This design was run with a modified .lib file in place of the original IHP SG13G2 PDK's. Gate delays, capacitances and power were changed (see the excerpt below), so these are not the results of the original IHP SG13G2. The PDK's .lef, .gds and wire RC files are unchanged.

$ cat src/rtl/dmem_arbiter.sv
// Two-master arbiter for the single DataMem port: M0 has priority, M1 gets locked bursts
// and a forced beat after waiting too long. Read data returns one cycle after the grant.
module dmem_arbiter #(
  parameter int unsigned MAX_BURST  = 4,
  parameter int unsigned STARVE_LIM = 8
) (
  input  logic        clk,
  input  logic        reset,
  input  logic        m0_req,
  input  logic        m0_lock,
  input  logic [31:0] m0_pc,
  input  logic [31:0] m0_addr,
  input  logic [31:0] m0_wdata,
  input  logic [3:0]  m0_we,
  output logic        m0_gnt,
  output logic        m0_rvalid,
  output logic [31:0] m0_rdata,
  input  logic        m1_req,
  input  logic        m1_lock,
  input  logic [31:0] m1_addr,
  input  logic [31:0] m1_wdata,
  input  logic [3:0]  m1_we,
  output logic        m1_gnt,
  output logic        m1_rvalid,
  output logic [31:0] m1_rdata,
  output logic [31:0] dm_pc,
  output logic [31:0] dm_addr,
  output logic [31:0] dm_wdata,
  output logic [3:0]  dm_we,
  input  logic [31:0] dm_rdata
);

  localparam int unsigned BW = $clog2(MAX_BURST + 1);
  localparam int unsigned SW = $clog2(STARVE_LIM + 1);

  typedef enum logic [1:0] {StIdle, StOwn0, StOwn1} owner_e;

  owner_e         owner_q, owner_d;
  logic [BW-1:0]  beat_q, beat_d;
  logic [SW-1:0]  starve_q, starve_d;
  logic           rvalid0_q, rvalid1_q;
  logic [31:0]    rdata0_q, rdata1_q;
  logic           burst0, burst1, gnt0, gnt1, cont, lock_sel;

  // Grant selection; reset gates grants so nothing reaches DataMem while held in reset.
  always_comb begin
    burst0 = (owner_q == StOwn0) && m0_req && (beat_q < BW'(MAX_BURST));
    burst1 = (owner_q == StOwn1) && m1_req && (beat_q < BW'(MAX_BURST));
    gnt0   = 1'b0;
    gnt1   = 1'b0;
    if (reset) begin
      if (burst0) begin
        gnt0 = 1'b1;
      end else if (burst1) begin
        gnt1 = 1'b1;
      end else if (m1_req && (starve_q == SW'(STARVE_LIM))) begin
        gnt1 = 1'b1;
      end else if (m0_req) begin
        gnt0 = 1'b1;
      end else if (m1_req) begin
        gnt1 = 1'b1;
      end
    end
    cont = (gnt0 && burst0) || (gnt1 && burst1);
  end

  // Ownership is kept only while locked and below the burst limit; anything else idles.
  always_comb begin
    owner_d  = StIdle;
    beat_d   = '0;
    lock_sel = gnt0 ? m0_lock : m1_lock;
    if (gnt0 || gnt1) begin
      beat_d = cont ? beat_q + BW'(1) : BW'(1);
      if (lock_sel && (beat_d < BW'(MAX_BURST))) begin
        owner_d = gnt0 ? StOwn0 : StOwn1;
      end
    end
  end

  always_comb begin
    starve_d = starve_q;
    if (!m1_req || gnt1) begin
      starve_d = '0;
    end else if (starve_q != SW'(STARVE_LIM)) begin
      starve_d = starve_q + SW'(1);
    end
  end

  always_comb begin
    dm_pc    = '0;
    dm_addr  = '0;
    dm_wdata = '0;
    dm_we    = '0;
    if (gnt0) begin
      dm_pc    = m0_pc;
      dm_addr  = m0_addr;
      dm_wdata = m0_wdata;
      dm_we    = m0_we;
    end else if (gnt1) begin
      dm_addr  = m1_addr;
      dm_wdata = m1_wdata;
      dm_we    = m1_we;
    end
  end

  always_ff @(posedge clk or negedge reset) begin
    if (!reset) begin
      owner_q   <= StIdle;
      beat_q    <= '0;
      starve_q  <= '0;
      rvalid0_q <= 1'b0;
      rvalid1_q <= 1'b0;
      rdata0_q  <= '0;
      rdata1_q  <= '0;
    end else begin
      owner_q   <= owner_d;
      beat_q    <= beat_d;
      starve_q  <= starve_d;
      rvalid0_q <= gnt0 && (m0_we == 4'h0);
      rvalid1_q <= gnt1 && (m1_we == 4'h0);
      if (gnt0 && (m0_we == 4'h0)) rdata0_q <= dm_rdata;
      if (gnt1 && (m1_we == 4'h0)) rdata1_q <= dm_rdata;
    end
  end

  assign m0_gnt    = gnt0;
  assign m1_gnt    = gnt1;
  assign m0_rvalid = rvalid0_q;
  assign m1_rvalid = rvalid1_q;
  assign m0_rdata  = rdata0_q;
  assign m1_rdata  = rdata1_q;

endmodule
$ cat config.mk
export PLATFORM = ihp-sg13g2
export DESIGN_NAME = dmem_arbiter
export DESIGN_NICKNAME = d
export VERILOG_FILES = /design/src/rtl/dmem_arbiter.sv
export SDC_FILE = /design/constraint.sdc
export NUM_CORES = 1
export LEC_CHECK = 0
export BUFFER_PORTS_ARGS = -buffer_cell sg13g2_buf_2
export CAP_MARGIN = 20
export CORE_MARGIN = 22
export CORE_UTILIZATION = 42
export CTS_CLUSTER_SIZE = 6
export DETAILED_ROUTE_END_ITERATION = 10
export GPL_TIMING_DRIVEN = 0
export LIB_FILES = /design/modified/sg13g2_stdcell_typ_1p20V_25C.lib
export PLACE_DENSITY_LB_ADDON = 0.25
export SLEW_MARGIN = 20
export SYNTH_ARGS = -nofsm -noshare
export SYNTH_HDL_FRONTEND = slang
export SYNTH_SLANG_ARGS = --single-unit
$ cat constraint.sdc
create_clock -name clk -period 1.5 [get_ports clk]
set_input_delay 0.375 -clock clk [delete_from_list [all_inputs] [get_ports clk]]
set_output_delay 0.375 -clock clk [all_outputs]
set_load 0.02 [all_outputs]
$ cat ihp-sg13g2_excerpts/config.mk
# Some lines of ihp-sg13g2/config.mk
# A value set with ?= is a default, which the design's own settings replace.
export DONT_USE_CELLS += \
sg13g2_lgcp_1 \
sg13g2_sighold \
sg13g2_slgcp_1 \
sg13g2_dfrbp_2
export IO_PLACER_V ?= Metal2
export IO_PLACER_H ?= Metal3
export MIN_ROUTING_LAYER    ?= Metal2
export MAX_ROUTING_LAYER    ?= Metal5
$ cat ihp-sg13g2_excerpts/tech.lef
# Some lines of ihp-sg13g2/lef/sg13g2_tech.lef
LAYER Metal1
  TYPE ROUTING ;
  DIRECTION HORIZONTAL ;
  PITCH 0.42 ;
  WIDTH 0.16 ;
END Metal1
LAYER Metal2
  TYPE ROUTING ;
  DIRECTION VERTICAL ;
  PITCH 0.48 ;
  WIDTH 0.20 ;
END Metal2
LAYER Metal3
  TYPE ROUTING ;
  DIRECTION HORIZONTAL ;
  PITCH 0.42 ;
  WIDTH 0.20 ;
END Metal3
LAYER Metal4
  TYPE ROUTING ;
  DIRECTION VERTICAL ;
  PITCH 0.48 ;
  WIDTH 0.20 ;
END Metal4
LAYER Metal5
  TYPE ROUTING ;
  DIRECTION HORIZONTAL ;
  PITCH 0.42 ;
  WIDTH 0.20 ;
END Metal5
# Some lines of ihp-sg13g2/lef/sg13g2_stdcell.lef
SITE CoreSite
  CLASS CORE ;
  SIZE 0.48 BY 3.78 ;
END CoreSite
$ cat ihp-sg13g2_excerpts/setRC.tcl
# Some lines of ihp-sg13g2/setRC.tcl
# kohm/um and pF/um, for estimates until the routed wires are extracted.
set_layer_rc -layer Metal2 -resistance 2.53519E-03 -capacitance 1.69121E-04
set_layer_rc -layer Metal3 -resistance 1.54329E-03 -capacitance 1.82832E-04
set_layer_rc -layer Metal4 -resistance 6.31424E-04 -capacitance 1.66454E-04
set_layer_rc -layer Metal5 -resistance 6.84051E-04 -capacitance 8.57431E-05
set_wire_rc -signal -resistance 2.07259E-03 -capacitance 1.73072E-04
set_wire_rc -clock -resistance 2.48603E-03 -capacitance 1.44812E-04
$ cat ihp-sg13g2_excerpts/modified/cells.lib
/* modified .lib: these are not the original PDK's values */
/* Excerpt of the modified library that the flow read. Cells: for some kinds of gate, the type with
   the most total area after synthesis of the first run. It also covers part of the worst setup path
   after synthesis of the first run. Delay tables are given for some arcs of that path, cut to the
   rows and columns near its slews and loads. Further tables are examples, with their first few
   index points only. Other cells, attributes and tables are omitted. */
/* /design/modified/sg13g2_stdcell_typ_1p20V_25C.lib (modified) */
library (sg13g2_stdcell_typ_1p20V_25C) {
  delay_model : table_lookup;
  capacitive_load_unit (1,pf);
  leakage_power_unit : "1pW";
  time_unit : "1ns";
  voltage_unit : "1V";
  input_threshold_pct_fall : 50;
  input_threshold_pct_rise : 50;
  nom_voltage : 1.2;
  output_threshold_pct_fall : 50;
  output_threshold_pct_rise : 50;
  slew_lower_threshold_pct_fall : 20;
  slew_lower_threshold_pct_rise : 20;
  slew_upper_threshold_pct_fall : 80;
  slew_upper_threshold_pct_rise : 80;
  power_lut_template (POWER_7x7ds1) {
    variable_1 : input_transition_time;
    variable_2 : total_output_net_capacitance;
  }
  lu_table_template (TIMING_DELAY_7x7ds1) {
    variable_1 : input_net_transition;
    variable_2 : total_output_net_capacitance;
  }
  power_lut_template (passive_POWER_7x1ds1) {
    variable_1 : input_transition_time;
  }
  cell (sg13g2_a221oi_1) {
    area : 14.5152;
    cell_leakage_power : 162.592;
    pin (Y) {
      direction : "output";
      function : "!((A1*A2)+(B1*B2)+C1)";
      timing () {
        related_pin : "A1";
        timing_sense : negative_unate;
        timing_type : combinational;
        cell_rise (TIMING_DELAY_7x7ds1) {
          index_1 ("0.0186, 0.0966, 0.174");
          index_2 ("0.001, 0.0234, 0.039");
          values ( \
            "0.0619382, 0.178263, 0.258054", \
            "0.0783795, 0.195924, 0.275914", \
            "0.0897904, 0.209237, 0.289396" \
          );
        }
      }
    }
    pin (A1) {
      direction : "input";
      capacitance : 0.00275889;
    }
    pin (A2) {
      direction : "input";
      capacitance : 0.0027923;
    }
    pin (B1) {
      direction : "input";
      capacitance : 0.00271981;
    }
    pin (B2) {
      direction : "input";
      capacitance : 0.00280915;
    }
    pin (C1) {
      direction : "input";
      capacitance : 0.00265599;
    }
  }
  cell (sg13g2_and2_1) {
    area : 9.072;
    cell_leakage_power : 86.6943;
    pin (X) {
      direction : "output";
      function : "(A*B)";
      timing () {
        related_pin : "B";
        timing_sense : positive_unate;
        timing_type : combinational;
        cell_rise (TIMING_DELAY_7x7ds1) {
          index_1 ("0.0186, 0.0966");
          index_2 ("0.001, 0.0234");
          values ( \
            "0.0680298, 0.134119", \
            "0.0977107, 0.164557" \
          );
        }
      }
    }
    pin (A) {
      direction : "input";
      capacitance : 0.00221203;
    }
    pin (B) {
      direction : "input";
      capacitance : 0.00220642;
    }
  }
  cell (sg13g2_buf_2) {
    area : 9.072;
    pin (X) {
      direction : "output";
      function : "A";
      timing () {
        related_pin : "A";
        timing_sense : positive_unate;
        timing_type : combinational;
        cell_rise (TIMING_DELAY_7x7ds1) {
          index_1 ("0.0186, 0.0966, 0.174");
          index_2 ("0.001, 0.0468");
          values ( \
            "0.0549469, 0.123678", \
            "0.0916382, 0.161429", \
            "0.115378, 0.18662" \
          );
        }
      }
    }
    pin (A) {
      direction : "input";
      capacitance : 0.00285499;
    }
  }
  cell (sg13g2_buf_4) {
    area : 14.5152;
    pin (X) {
      direction : "output";
      function : "A";
      timing () {
        related_pin : "A";
        timing_sense : positive_unate;
        timing_type : combinational;
        cell_rise (TIMING_DELAY_7x7ds1) {
          index_1 ("0.0186, 0.0966");
          index_2 ("0.001, 0.0936");
          values ( \
            "0.0694454, 0.143543", \
            "0.110311, 0.185567" \
          );
        }
      }
    }
    pin (A) {
      direction : "input";
      capacitance : 0.00403534;
    }
  }
  cell (sg13g2_buf_8) {
    area : 23.5872;
    cell_leakage_power : 623.421;
    pin (X) {
      direction : "output";
      function : "A";
      timing () {
        related_pin : "A";
        timing_sense : positive_unate;
        timing_type : combinational;
        cell_rise (TIMING_DELAY_7x7ds1) {
          index_1 ("0.0186, 0.0966, 0.174");
          index_2 ("0.001, 0.1872, 0.312");
          values ( \
            "0.054753, 0.126137, 0.169126", \
            "0.0918049, 0.164341, 0.207185", \
            "0.11591, 0.190371, 0.233122" \
          );
        }
      }
    }
    pin (A) {
      direction : "input";
      capacitance : 0.0093367;
    }
  }
  cell (sg13g2_dfrbpq_1) {
    area : 48.9888;
    cell_leakage_power : 469.675;
    pin (Q) {
      direction : "output";
      function : "IQ";
      timing () {
        related_pin : "CLK";
        timing_sense : non_unate;
        timing_type : rising_edge;
        cell_rise (TIMING_DELAY_7x7ds1) {
          index_1 ("0.0186, 0.0966, 0.174");
          index_2 ("0.001, 0.0234, 0.039");
          values ( \
            "0.142244, 0.201616, 0.241034", \
            "0.176434, 0.236329, 0.275852", \
            "0.199792, 0.259578, 0.299091" \
          );
        }
      }
    }
    pin (CLK) {
      direction : "input";
      capacitance : 0.00310204;
      internal_power () {
        rise_power (passive_POWER_7x1ds1) {
          index_1 ("0.0186, 0.0966, 0.174");
          values ( \
            "0.0150236, 0.0144983, 0.0145342" \
          );
        }
      }
    }
    pin (D) {
      direction : "input";
      capacitance : 0.00158997;
    }
    pin (RESET_B) {
      direction : "input";
      capacitance : 0.00569706;
    }
    ff (IQ,IQN) {
      clear : "RESET_B'";
      clocked_on : "CLK";
      next_state : "D";
    }
  }
  cell (sg13g2_inv_1) {
    area : 5.4432;
    cell_leakage_power : 78.754;
    pin (Y) {
      direction : "output";
      function : "!(A)";
      timing () {
        related_pin : "A";
        timing_sense : negative_unate;
        timing_type : combinational;
        cell_rise (TIMING_DELAY_7x7ds1) {
          index_1 ("0.0186, 0.0966, 0.174");
          index_2 ("0.001, 0.0234");
          values ( \
            "0.0156292, 0.0645216", \
            "0.0302734, 0.096808", \
            "0.0375891, 0.122383" \
          );
        }
      }
    }
    pin (A) {
      direction : "input";
      capacitance : 0.00237998;
    }
  }
  cell (sg13g2_mux2_1) {
    area : 18.144;
    cell_leakage_power : 231.559;
    pin (X) {
      direction : "output";
      function : "(!S*A0)+(S*A1)";
      timing () {
        related_pin : "A0";
        timing_sense : positive_unate;
        timing_type : combinational;
        cell_rise (TIMING_DELAY_7x7ds1) {
          index_1 ("0.0186, 0.0966");
          index_2 ("0.001, 0.0234, 0.039");
          values ( \
            "0.0614324, 0.116346, 0.150862", \
            "0.0890472, 0.144219, 0.178811" \
          );
        }
      }
      internal_power () {
        related_pin : "S";
        rise_power (POWER_7x7ds1) {
          index_1 ("0.0186, 0.0966, 0.174");
          index_2 ("0.001, 0.0234, 0.039");
          values ( \
            "0.0111644, 0.0116326, 0.0116664", \
            "0.0110521, 0.0114965, 0.0115683", \
            "0.0110137, 0.011371, 0.0114468" \
          );
        }
      }
    }
    pin (A0) {
      direction : "input";
      capacitance : 0.00328105;
    }
    pin (A1) {
      direction : "input";
      capacitance : 0.00340384;
    }
    pin (S) {
      direction : "input";
      capacitance : 0.00595937;
    }
  }
  cell (sg13g2_nand2_1) {
    area : 7.2576;
    cell_leakage_power : 61.7467;
    pin (Y) {
      direction : "output";
      function : "!(A*B)";
      timing () {
        related_pin : "A";
        timing_sense : negative_unate;
        timing_type : combinational;
        cell_rise (TIMING_DELAY_7x7ds1) {
          index_1 ("0.0186, 0.0966");
          index_2 ("0.001, 0.0234");
          values ( \
            "0.0170385, 0.0651452", \
            "0.0327792, 0.0971347" \
          );
        }
      }
    }
    pin (A) {
      direction : "input";
      capacitance : 0.0026262;
    }
    pin (B) {
      direction : "input";
      capacitance : 0.00271009;
    }
  }
  cell (sg13g2_nor2_1) {
    area : 7.2576;
    cell_leakage_power : 78.7773;
    pin (Y) {
      direction : "output";
      function : "!(A+B)";
      timing () {
        related_pin : "A";
        timing_sense : negative_unate;
        timing_type : combinational;
        cell_rise (TIMING_DELAY_7x7ds1) {
          index_1 ("0.0186, 0.0966, 0.174");
          index_2 ("0.001, 0.0234");
          values ( \
            "0.0272661, 0.112396", \
            "0.0426469, 0.132626", \
            "0.0510042, 0.150277" \
          );
        }
      }
    }
    pin (A) {
      direction : "input";
      capacitance : 0.0026758;
    }
    pin (B) {
      direction : "input";
      capacitance : 0.00256877;
    }
  }
  cell (sg13g2_o21ai_1) {
    area : 9.072;
    cell_leakage_power : 74.7176;
    pin (Y) {
      direction : "output";
      function : "!((A1+A2)*B1)";
      timing () {
        related_pin : "A2";
        timing_sense : negative_unate;
        timing_type : combinational;
        cell_rise (TIMING_DELAY_7x7ds1) {
          index_1 ("0.0186, 0.0966");
          index_2 ("0.001, 0.0234, 0.039");
          values ( \
            "0.0438629, 0.162273, 0.242802", \
            "0.065923, 0.188994, 0.269787" \
          );
        }
      }
      internal_power () {
        related_pin : "B1";
        rise_power (POWER_7x7ds1) {
          index_1 ("0.0186, 0.0966");
          index_2 ("0.001, 0.0234");
          values ( \
            "0.00217494, 0.00283448", \
            "0.00197797, 0.00253137" \
          );
        }
      }
    }
    pin (A1) {
      direction : "input";
      capacitance : 0.00387728;
    }
    pin (A2) {
      direction : "input";
      capacitance : 0.00384169;
    }
    pin (B1) {
      direction : "input";
      capacitance : 0.00369107;
    }
  }
  cell (sg13g2_or2_1) {
    area : 9.072;
    cell_leakage_power : 134.427;
    pin (X) {
      direction : "output";
      function : "(A+B)";
      timing () {
        related_pin : "A";
        timing_sense : positive_unate;
        timing_type : combinational;
        cell_rise (TIMING_DELAY_7x7ds1) {
          index_1 ("0.0186, 0.0966, 0.174");
          index_2 ("0.001, 0.0234, 0.039");
          values ( \
            "0.055803, 0.121118, 0.164116", \
            "0.0925951, 0.158428, 0.201479", \
            "0.116322, 0.183015, 0.226026" \
          );
        }
      }
    }
    pin (A) {
      direction : "input";
      capacitance : 0.00259219;
    }
    pin (B) {
      direction : "input";
      capacitance : 0.00241198;
    }
  }
  cell (sg13g2_xor2_1) {
    area : 14.5152;
    cell_leakage_power : 168.183;
    pin (X) {
      direction : "output";
      function : "(A^B)";
      timing () {
        related_pin : "A";
        timing_sense : non_unate;
        timing_type : combinational;
        cell_rise (TIMING_DELAY_7x7ds1) {
          index_1 ("0.0186, 0.0966");
          index_2 ("0.001, 0.0234");
          values ( \
            "0.0322994, 0.104867", \
            "0.0480368, 0.123072" \
          );
        }
      }
    }
    pin (A) {
      direction : "input";
      capacitance : 0.00654961;
    }
    pin (B) {
      direction : "input";
      capacitance : 0.0058546;
    }
  }
}
(results with the modified .lib)
* The excerpt's cells in the synthesized netlist of the first run *
cells by type
  cell              count  total area (µm²)
  dfrbpq_1          75     3674.2
  mux2_1            64     1161.2
  o21ai_1           71     644.1
  nand2_1           72     522.5
  inv_1             73     397.4
  and2_1            36     326.6
  buf_8             6      141.5
  buf_2             9      81.6
  nor2_1            6      43.5
  xor2_1            3      43.5
  a221oi_1          2      29.0
  buf_4             2      29.0
  or2_1             1      9.1
  other types (12)  32     420.9
  total             452    7524.3

* Cell delays on the worst setup path before layout of the first run *
No wires, ideal clock.

launch
  path kind = in2out
  arrival at the input port = 0.3750 ns

arc by arc
  cell     timing arc  edges       input slew (ns)  fanout  load (pF)  arc delay (ns)  output arrival (ns)
  and2_1   B->X        rise->rise  0.0000           1       0.0038     0.0692          0.4442
  o21ai_1  B1->Y       rise->fall  0.0280           1       0.0036     0.0333          0.4775
  o21ai_1  A2->Y       fall->rise  0.0325           1       0.0042     0.0649          0.5424
  buf_4    A->X        rise->rise  0.0599           5       0.0226     0.1085          0.6508
  buf_8    A->X        rise->rise  0.0403           10      0.0282     0.0755          0.7264
  buf_2    A->X        rise->rise  0.0279           10      0.0407     0.1189          0.8453
  and2_1   B->X        rise->rise  0.0904           1       0.0200     0.1520          0.9973

at the end point
  arrival time = 0.9973 ns
  required time = 1.1250 ns
  setup slack = 0.1277 ns

(results with the modified .lib)
==> results.py, run 1 <==
metrics = {
    "run_status": {
        "status": "finished with violations",
        "violations": "fanout limit, setup timing",
    },
    "timing": {
        "tightest_slew_ps": 285,
        "period_share_pct": 122,
        "fin_ws_ps": -323,
        "drv_slew": 0,
        "clock_skew_ps": 5.01,
        "setup_violations": 102,
        "maxSlewHeadroom_pct": 88.6,
        "drv_fanout": 1,
        "max_freq_mhz": 549,
        "period_needed_ps": 1820,
        "rsz0062_at_grt": "yes",
        "hold_violations": 0,
    },
    "floorplanning": {
        "tap_cells": 0,
        "floorplan.core_area_mm2": 0.0177,
        "die_x_um": 178,
        "die_area_mm2": 0.0316,
        "io_pins": 374,
        "rows": 35,
        "die_y_um": 178,
        "start_util_pct": 42.6,
    },
    "min_path": {
        "hold_class": "in -> reg",
    },
    "finish": {
        "final_cell_mix": "355 x buf_2, 73 x inv_1, 71 x o21ai_1",
        "layoutNonFillerInstCount": 917,
        "drive_above_1_share_pct": 54.0,
        "syn_to_final_growth_pct": 78.1,
        "postLayoutCoreUtil_pct": 75.9,
        "final_cell_area_mm2": 0.0134,
        "antenna_cells": 0,
        "layout_commonest_cell": "buf_2",
        "fin_nets": 1120,
    },
    "pwr": {
        "power.leakage_nw": 390,
        "ir_worst_vdd_mv": 6.96,
        "powerDensity_mw_per_mm2": 607,
        "power.total_mw": 8.13,
    },
    "global_route": {
        "grt_util_metal2_pct": 30.9,
        "grt_busiest_layer": "Metal2",
        "grt_max_degree": 17,
        "overflow": 0,
        "grt_use_metal3_pct": 21.4,
        "antenna_found_initial": 0,
        "grtUsagemetal4_pct": 1.28,
        "grt_pass1_vias": 5154,
        "grt_pass1_wl_um": 43300,
        "grt_usage_pct": 13.1,
    },
    "placed_design": {
        "post_dp_cell_area_mm2": 0.0112,
        "io_buffer_count": 373,
        "place.gp.congestion": 0.788,
        "place_hpwl_um": 25700,
        "place_inst": 863,
        "pre_cts_ws_ps": -892,
    },
    "synthesis": {
        "synth.cell_area_mm2": 0.00752,
        "ys_types": 25,
        "post-synth-top-area-fraction_pct": 48.8,
        "avgSynthCellArea_um2": 16.6,
        "ys_seq_elements": 75,
        "synth.top_cells.by_area": "dfrbpq_1 49%, mux2_1 15%, o21ai_1 8.6%",
        "yosysWarnings": 1,
        "yosys.area.top_type": "dfrbpq_1",
        "ys_seq_area_share_pct": 48.8,
        "syn_inst": 452,
        "syn_nets": 658,
    },
    "clocking": {
        "cts.htree.levels": 4,
        "root_buffer": "buf_4",
        "cts.sinks": 75,
        "cts_tree": "built",
        "clkTransAtPathRegs_ps": 30,
        "cts_buffers": 17,
        "clock_latency_ps": 340,
        "clock_path_buffers": 2,
    },
    "critical_path": {
        "crit_fanout": 8,
        "cp_cell_sequence": "or2_1 > buf_1 > o21ai_1 > o21ai_1 > buf_4 > buf_8 > buf_16 > buf_8 > buf_8 > and2_1 > buf_8",
        "critPathKind": "reg -> out",
        "cp_top_family": "buffers and inverters",
        "slowest_stage": "dfrbpq_2",
        "start_kind": "flip-flop",
        "cp.required_ps": 1120,
        "end_kind": "primary output",
        "slowest_delay_ps": 180,
        "critPathBufInv": 7,
        "arrival_ps": 1450,
        "worst_path_most_repeated_cell": "buf_8",
    },
    "route": {
        "drt-total-wl_um": 33200,
        "drt_iter0_markers": 425,
        "dr.pass1.iters": 5,
        "drtAntennaViolNets": 0,
        "viasPerCell": 5.64,
        "wl_per_cell_um": 36.2,
        "drcViolationCount": 0,
        "num_vias": 5175,
    },
    "job": {
        "max_cap_violations": 0,
    },
}
==> sequential cells by signal, summed over array words and instances (netlist names) <==
signal     flops
m1_rvalid      1
beat_q         3
owner_q        2
m0_rvalid      1
m1_rdata      32
starve_q       4
m0_rdata      32
==> final cells by class <==
type                            count  area [um^2]
Clock buffer                       22          437
Inverter                           73          397
Fill cell                         687         4250
Multi-Input combinational cell    276         3140
Sequential cell                    75         3680
Timing Repair Buffer              444         4920
Buffer                             27          822
==> routing by layer <==
layer | up-vias | routed length, um
Metal2 | 2433 | 16000
Metal5 | - | 162
Metal1 | 2432 | -
Metal4 | 14 | 1970
Metal3 | 296 | 15100
==> stage by stage <==
| step | hold slack [ps] | TNS (ps) |
|---|---|---|
| finish | 197 | -26760 |
| global route | 178 | -34440 |
| CTS | 175 | -19320 |
| detailed placement | 259 | -93490 |
| global placement | 248 | -142650 |
| floorplan | 233 | 0 |
==> kinds of logic after synthesis <==
family,synth area share (%)
AOI/OAI and AO/OA,9.19
xor gates and xnor gates,0.772
buffers and inverters,11.2
DFF,48.8
muxes,15.4
and+or+nand+nor,14.6
==> report_power, final <==
| part | switching (mW) | internal (mW) |
|---|---|---|
| registers | 0.115 | 4.24 |
| logic | 0.777 | 1.14 |
| clock network | 0.558 | 1.30 |
==> synthesized netlist by cell type <==
cell type  count
and2_1        36
dfrbpq_1      75
nor2_1         6
nor2b_1        4
nand2_2        1
o21ai_1       71
buf_4          2
a21oi_1        2
and3_1         3
nor2b_2        1
buf_8          6
buf_1          8
xnor2_1        1
nand2b_1       2
inv_1         73
mux2_1        64
nand3_1        2
nor4_1         2
or2_1          1
buf_16         3
xor2_1         3
nand2_1       72
nand3b_1       3
a221oi_1       2
buf_2          9
==> repair_timing <==
| item | 4_1_cts | 5_1_grt |
|---|---|---|
| endpoints found under the setup margin | 125 | 103 |
| pin swaps | 21 | 33 |
| gates resized for setup | 133 | 50 |
| hold buffers | 0 | 0 |
| setup buffers | 32 | 6 |
==> path summary, 6_finish.rpt <==
kind	endpoint	from	slack [ps]	depth (start not counted)
worst max-delay path	dm_pc[7]	owner_q[0]	-320	11
worst min-delay path	owner_q[1]	m1_lock	200	2
worst max register to register	starve_q[0]	owner_q[0]	-180	21
worst min register to register	starve_q[1]	starve_q[1]	270	2
max in group asynchronous	m0_rdata[16]	reset	800	3
min in group asynchronous	m1_rdata[24]	reset	210	1
No activity file was read; power rests on OpenSTA's default activity.
==> run 2: changes to the inputs <==
--- a/config.mk
+++ b/config.mk
@@ -5,7 +5,7 @@
 export SDC_FILE = /design/constraint.sdc
 export NUM_CORES = 1
 export LEC_CHECK = 0
-export BUFFER_PORTS_ARGS = -buffer_cell sg13g2_buf_2
+export BUFFER_PORTS_ARGS = -buffer_cell sg13g2_buf_4
 export CAP_MARGIN = 20
 export CORE_MARGIN = 22
 export CORE_UTILIZATION = 42
(results with the modified .lib)
==> run 2 against run 1 <==
  * The flow still finishes with violations (fanout limit, setup timing)
  * First-iteration DRC count increased by 4.9%
  * Sequential cell count unchanged
  * Global-route usage increased by 1.6 points
  * Sequential power about the same
  * Total power increased by 5.6%
  * Critical path type unchanged
  * Largest cell class unchanged
  * Largest power group unchanged
  * Highest routed layer unchanged
==> results.py, run 2 (synthesis results as in run 1) <==
metrics = {
    "pwr": {
        "power.leakage_nw": 346,
        "p_int_mw": 7.09,
        "p_comb_share_pct": 27.2,
        "p_switching_mw": 1.50,
        "ir_worst_vdd_mv": 9.98,
        "powerDensity_mw_per_mm2": 573,
        "seq_power_share_pct": 50.9,
        "clockPowerShare_pct": 21.9,
        "switching_share_pct": 17.5,
        "power.total_mw": 8.59,
    },
    "critical_path": {
        "cp_cell_sequence": "or2_1 > o21ai_1 > o21ai_1 > buf_4 > buf_2 > buf_8 > buf_8 > nand2_1 > o21ai_1 > buf_4",
        "worst_path_most_repeated_cell": "o21ai_1",
        "reg2reg_depth": 11,
        "r2r_start": "owner_q[1]",
        "cp_top_family": "buffers and inverters",
        "crit_fanout": 8,
        "critPathLaunch": "owner_q[0]",
        "end_kind": "primary output",
        "critPathBufInv": 5,
        "reg2reg_slack_ps": 140,
        "critPathKind": "reg -> out",
        "worstSetupPathDepth": 10,
        "cp-endpoint": "dm_wdata[3]",
        "start_kind": "flip-flop",
        "slowest_delay_ps": 190,
        "cp.required_ps": 1120,
        "slowest_stage": "dfrbpq_2",
        "arrival_ps": 1410,
        "r2r_end": "m1_rdata[4]",
    },
    "placed_design": {
        "place.gp.congestion": 0.787,
        "pre_cts_ws_ps": -901,
        "place_inst": 864,
        "place_hpwl_um": 28100,
        "post_dp_cell_area_mm2": 0.0132,
        "io_buffer_count": 373,
    },
    "timing": {
        "whs_ps": 184,
        "fin_ws_ps": -288,
        "rsz0062_at_grt": "yes",
        "drv_fanout": 1,
        "max_freq_mhz": 559,
        "clock_skew_ps": 3.85,
        "setup_violations": 101,
        "period_share_pct": 119,
        "drv_slew": 0,
        "hold_violations": 0,
        "setup_tns_ps": -22030,
        "period_needed_ps": 1790,
        "tightest_slew_ps": 284,
        "maxSlewHeadroom_pct": 88.7,
    },
    "floorplanning": {
        "die_y_um": 178,
        "io_pins": 374,
        "floorplan.core_area_mm2": 0.0177,
        "die_x_um": 178,
        "die_area_mm2": 0.0316,
        "rows": 35,
        "start_util_pct": 42.6,
        "tap_cells": 0,
    },
    "global_route": {
        "grt_pass1_vias": 5335,
        "grt_pass1_wl_um": 48200,
        "antenna_found_initial": 0,
        "grt_max_degree": 17,
        "overflow": 0,
        "grt_usage_pct": 14.7,
    },
    "route": {
        "num_vias": 5182,
        "drt_iter0_markers": 446,
        "wl_per_cell_um": 40.0,
        "drt-total-wl_um": 36000,
        "drcViolationCount": 0,
        "dr.pass1.iters": 4,
        "drtAntennaViolNets": 0,
        "viasPerCell": 5.76,
    },
    "finish": {
        "layout_commonest_cell": "buf_4",
        "fin_nets": 1103,
        "antenna_cells": 0,
        "final_cell_mix": "352 x buf_4, 73 x inv_1, 71 x o21ai_1",
        "syn_to_final_growth_pct": 99.2,
        "final_cell_area_mm2": 0.0150,
        "layoutNonFillerInstCount": 900,
        "postLayoutCoreUtil_pct": 84.9,
        "drive_above_1_share_pct": 53.8,
    },
    "run_status": {
        "violations": "fanout limit, setup timing",
        "status": "finished with violations",
    },
    "clocking": {
        "clkTransAtPathRegs_ps": 30,
        "root_buffer": "buf_4",
        "cts.htree.levels": 4,
        "clock_path_buffers": 2,
        "clock_latency_ps": 340,
        "cts.sinks": 75,
        "cts_buffers": 17,
        "cts_tree": "built",
    },
    "min_path": {
        "hold_class": "in -> reg",
    },
    "job": {
        "max_cap_violations": 0,
    },
}
## run 2: timing repair
item / in CTS / in global routing
resized for setup: 122 / 38
endpoints found under the setup margin: 125 / 102
hold buffers: 0 / 0
setup buffers: 12 / 5
pin swaps: 25 / 13
## run 2: layer usage
metal	track usage, %	vias up	wire (um)	part of all wire [%]
Metal5	0.449	-	339	0.94
Metal4	0.972	22	1570	4.4
Metal3	24.0	229	16800	47
Metal2	34.6	2528	17300	48
Metal1	-	2403	-	-
## run 2: worst reg2reg max path: stages (launching register included)
cell      delay, ps
dfrbpq_2        180
and2_1           80
a221oi_1         40
nand3b_1         90
buf_4           100
buf_1            70
buf_1            70
nor2b_2          40
buf_8            90
buf_8            70
buf_1           240
mux2_1          180
## run 2: how the worst min path moves through the flow
| stage | from | end | slack (ps) | cells after the start |
|---|---|---|---|---|
| floorplan | beat_q[1] | beat_q[2] | 230 | 2 |
| global placement | starve_q[3] | starve_q[3] | 250 | 2 |
| detailed placement | starve_q[3] | starve_q[3] | 250 | 2 |
| CTS | m1_req | starve_q[0] | 170 | 3 |
| global route | m1_lock | owner_q[1] | 160 | 2 |
| finish | m1_req | starve_q[0] | 180 | 3 |
## run 2: power by group through the flow
stage	Combinational (mW)	Clock (mW)	Sequential, mW
after floorplan	0.476	0	4.54
after detailed placement	2.02	0	4.40
after global placement	1.96	0	4.39
after global routing	2.41	1.98	4.39
final	2.33	1.88	4.37
after CTS	2.26	1.90	4.38
## run 2: layout make-up
class,count,area [um^2]
timing repair buffer,428,6700
sequential,75,3680
multi-input combinational,276,3090
fill,548,2670
buffer,26,682
clock buffer,22,437
inverter,73,397
==> run 3: changes to the inputs <==
--- a/config.mk
+++ b/config.mk
@@ -14,7 +14,9 @@
 export GPL_TIMING_DRIVEN = 0
 export LIB_FILES = /design/modified/sg13g2_stdcell_typ_1p20V_25C.lib
 export PLACE_DENSITY_LB_ADDON = 0.25
+export SKIP_LAST_GASP = 1
 export SLEW_MARGIN = 20
 export SYNTH_ARGS = -nofsm -noshare
 export SYNTH_HDL_FRONTEND = slang
 export SYNTH_SLANG_ARGS = --single-unit
+export TNS_END_PERCENT = 5
(results with the modified .lib)
==> run 3 against run 2 <==
  * Count of clock-buffer cells in the layout is the same
  * Critical endpoint is now dm_addr[21]
  * Final area is 4.2% lower
  * Final cell count decreased by 0.78%
  * Highest routed layer unchanged
  * Sequential cell count unchanged
  * The run still ends with fanout limit, setup timing unresolved
  * Combinational power shrank 6%
  * First-iteration DRC count is 33% lower
  * Critical path type unchanged
  * Register-to-register slack gained 50 ps
==> results.py, run 3 (synthesis results as in run 1) <==
metrics = {
    "finish": {
        "final.fill_count": 630,
        "multi_input_area_mm2": 0.00303,
        "layout_commonest_cell": "buf_4",
        "final_cell_area_mm2": 0.0144,
        "antenna_cells": 0,
        "regArea_mm2": 0.00368,
        "fin_nets": 1096,
        "syn_to_final_growth_pct": 90.8,
        "final_cell_mix": "376 x buf_4, 73 x inv_1, 71 x o21ai_1",
        "postLayoutCoreUtil_pct": 81.3,
        "drive_above_1_share_pct": 51.2,
    },
    "critical_path": {
        "cp.required_ps": 1120,
        "worst_path_most_repeated_cell": "o21ai_1",
        "critPathKind": "reg -> out",
        "critPathLaunch": "owner_q[0]",
        "start_kind": "flip-flop",
        "end_kind": "primary output",
        "slowest_stage": "dfrbpq_2",
        "arrival_ps": 1380,
        "crit_fanout": 8,
        "cp_cell_sequence": "or2_1 > o21ai_1 > o21ai_1 > buf_4 > buf_8 > buf_16 > buf_8 > buf_16 > nand2_2 > o21ai_1 > buf_4",
        "r2r_start": "owner_q[0]",
        "slowest_delay_ps": 180,
    },
    "route": {
        "wl_metal4_um": 895,
        "drcViolationCount": 0,
        "dr.pass1.iters": 5,
        "drtAntennaViolNets": 0,
        "num_vias": 4694,
        "wl_per_cell_um": 36.3,
        "drt-metal2-wl_um": 15400,
        "wl_metal3_um": 16000,
        "drt-total-wl_um": 32400,
        "viasPerCell": 5.26,
        "drt_iter0_markers": 301,
    },
    "min_path": {
        "hold_class": "in -> reg",
        "hold_start": "m1_req",
    },
    "clocking": {
        "cts.sinks": 75,
        "cts_tree": "built",
        "cts.htree.levels": 4,
        "root_buffer": "buf_4",
        "hold_buffers": 0,
        "clock_path_buffers": 2,
        "cts_buffers": 17,
        "clock_latency_ps": 340,
        "clkTransAtPathRegs_ps": 30,
    },
    "timing": {
        "setup_violations": 101,
        "max_freq_mhz": 571,
        "maxSlewHeadroom_pct": 88.8,
        "tightest_slew_ps": 281,
        "period_needed_ps": 1750,
        "hold_violations": 0,
        "clock_skew_ps": 3.27,
        "drv_fanout": 1,
        "fin_ws_ps": -252,
        "rsz0062_at_grt": "yes",
        "drv_slew": 0,
        "whs_ps": 183,
        "period_share_pct": 117,
    },
    "global_route": {
        "grt_usage_pct": 13.6,
        "antenna_found_initial": 0,
        "grt_pass1_vias": 5112,
        "grt_max_degree": 17,
        "overflow": 0,
        "grt_pass1_wl_um": 44600,
    },
    "pwr": {
        "powerDensity_mw_per_mm2": 588,
        "power.leakage_nw": 356,
        "seq_power_share_pct": 51.8,
        "ir_worst_vdd_mv": 8.26,
        "p_comb_share_pct": 25.9,
        "switching_share_pct": 17.2,
        "clockPowerShare_pct": 22.3,
        "p_int_mw": 6.99,
        "p_switching_mw": 1.45,
    },
    "floorplanning": {
        "tap_cells": 0,
        "start_util_pct": 42.6,
        "rows": 35,
        "io_pins": 374,
        "die_x_um": 178,
        "floorplan.core_area_mm2": 0.0177,
        "die_area_mm2": 0.0316,
        "die_y_um": 178,
    },
    "placed_design": {
        "io_buffer_count": 373,
        "place.gp.congestion": 0.787,
        "place_hpwl_um": 28100,
        "post_dp_cell_area_mm2": 0.0132,
    },
    "run_status": {
        "status": "finished with violations",
        "violations": "fanout limit, setup timing",
    },
    "job": {
        "max_cap_violations": 0,
    },
}
## run 3: changes by cell type in the layout (fill, tap and decap cells not counted)
cell	delta
buf_2	+2
nand2_1	+12
nand2_2	-12
and2_2	-9
buf_1	-1
buf_8	-24
buf_4	+24
buf_16	-8
and2_1	+9
## run 3: through the flow
step | power [mW] | std cells | setup TNS (ps) | setup WS [ps]
2_1_floorplan | 5.02 | 452 | 0 | 128
3_3_place_gp | 6.35 | 825 | -69260 | -611
3_5_place_dp | 6.43 | 864 | -91210 | -901
4_1_cts | 8.42 | 891 | -21720 | -244
5_1_grt | 8.65 | 893 | -31970 | -370
6_report | 8.44 | 893 | -21360 | -252
## run 3: timing repair
| action | 4_1_cts | 5_1_grt |
|---|---|---|
| resized for setup | 75 | 16 |
| pin swaps | 5 | 8 |
| setup buffers | 6 | 2 |
| setup endpoints to repair | 125 | 102 |
## run 3: worst max-delay path: cells and delay by family, from the launching register on
family | cells | cell delay [ps]
AOI/OAI and AO/OA | 3 | 180
DFF | 1 | 180
and+or+nand+nor | 2 | 130
buffers and inverters | 6 | 530
## run 3: metal layers
layer   track usage [%]  share of wire (%)
Metal5            0.169               0.27
Metal4            0.609                2.8
Metal3             23.4                 49
Metal2             31.1                 48
## run 3: path summary, 6_finish.rpt
kind                       cells after the start           end  slack (ps)
max                                           11   dm_addr[21]        -250
min in group asynchronous                      2   starve_q[0]         310
min                                            3   starve_q[0]         180
max in group asynchronous                      4  m0_rdata[29]         640
max reg2reg                                   10   m0_rdata[9]         190
min reg2reg                                    2   starve_q[3]         260
## run 3: power by group through the flow
stage	sequential [mW]	clock, mW	combinational, mW
3_3_place_gp	4.39	0	1.96
2_1_floorplan	4.54	0	0.476
3_5_place_dp	4.40	0	2.02
4_1_cts	4.38	1.90	2.15
5_1_grt	4.40	1.98	2.27
6_report	4.37	1.88	2.18
## run 3: final cells by class
cell class | instances | share of cell area, %
repair buffers | 419 | 43.4
multi-input cells | 276 | 21.1
clock buffers | 22 | 3.05
plain buffers | 28 | 4.06
flip-flops and latches | 75 | 25.7
inverters | 73 | 2.77
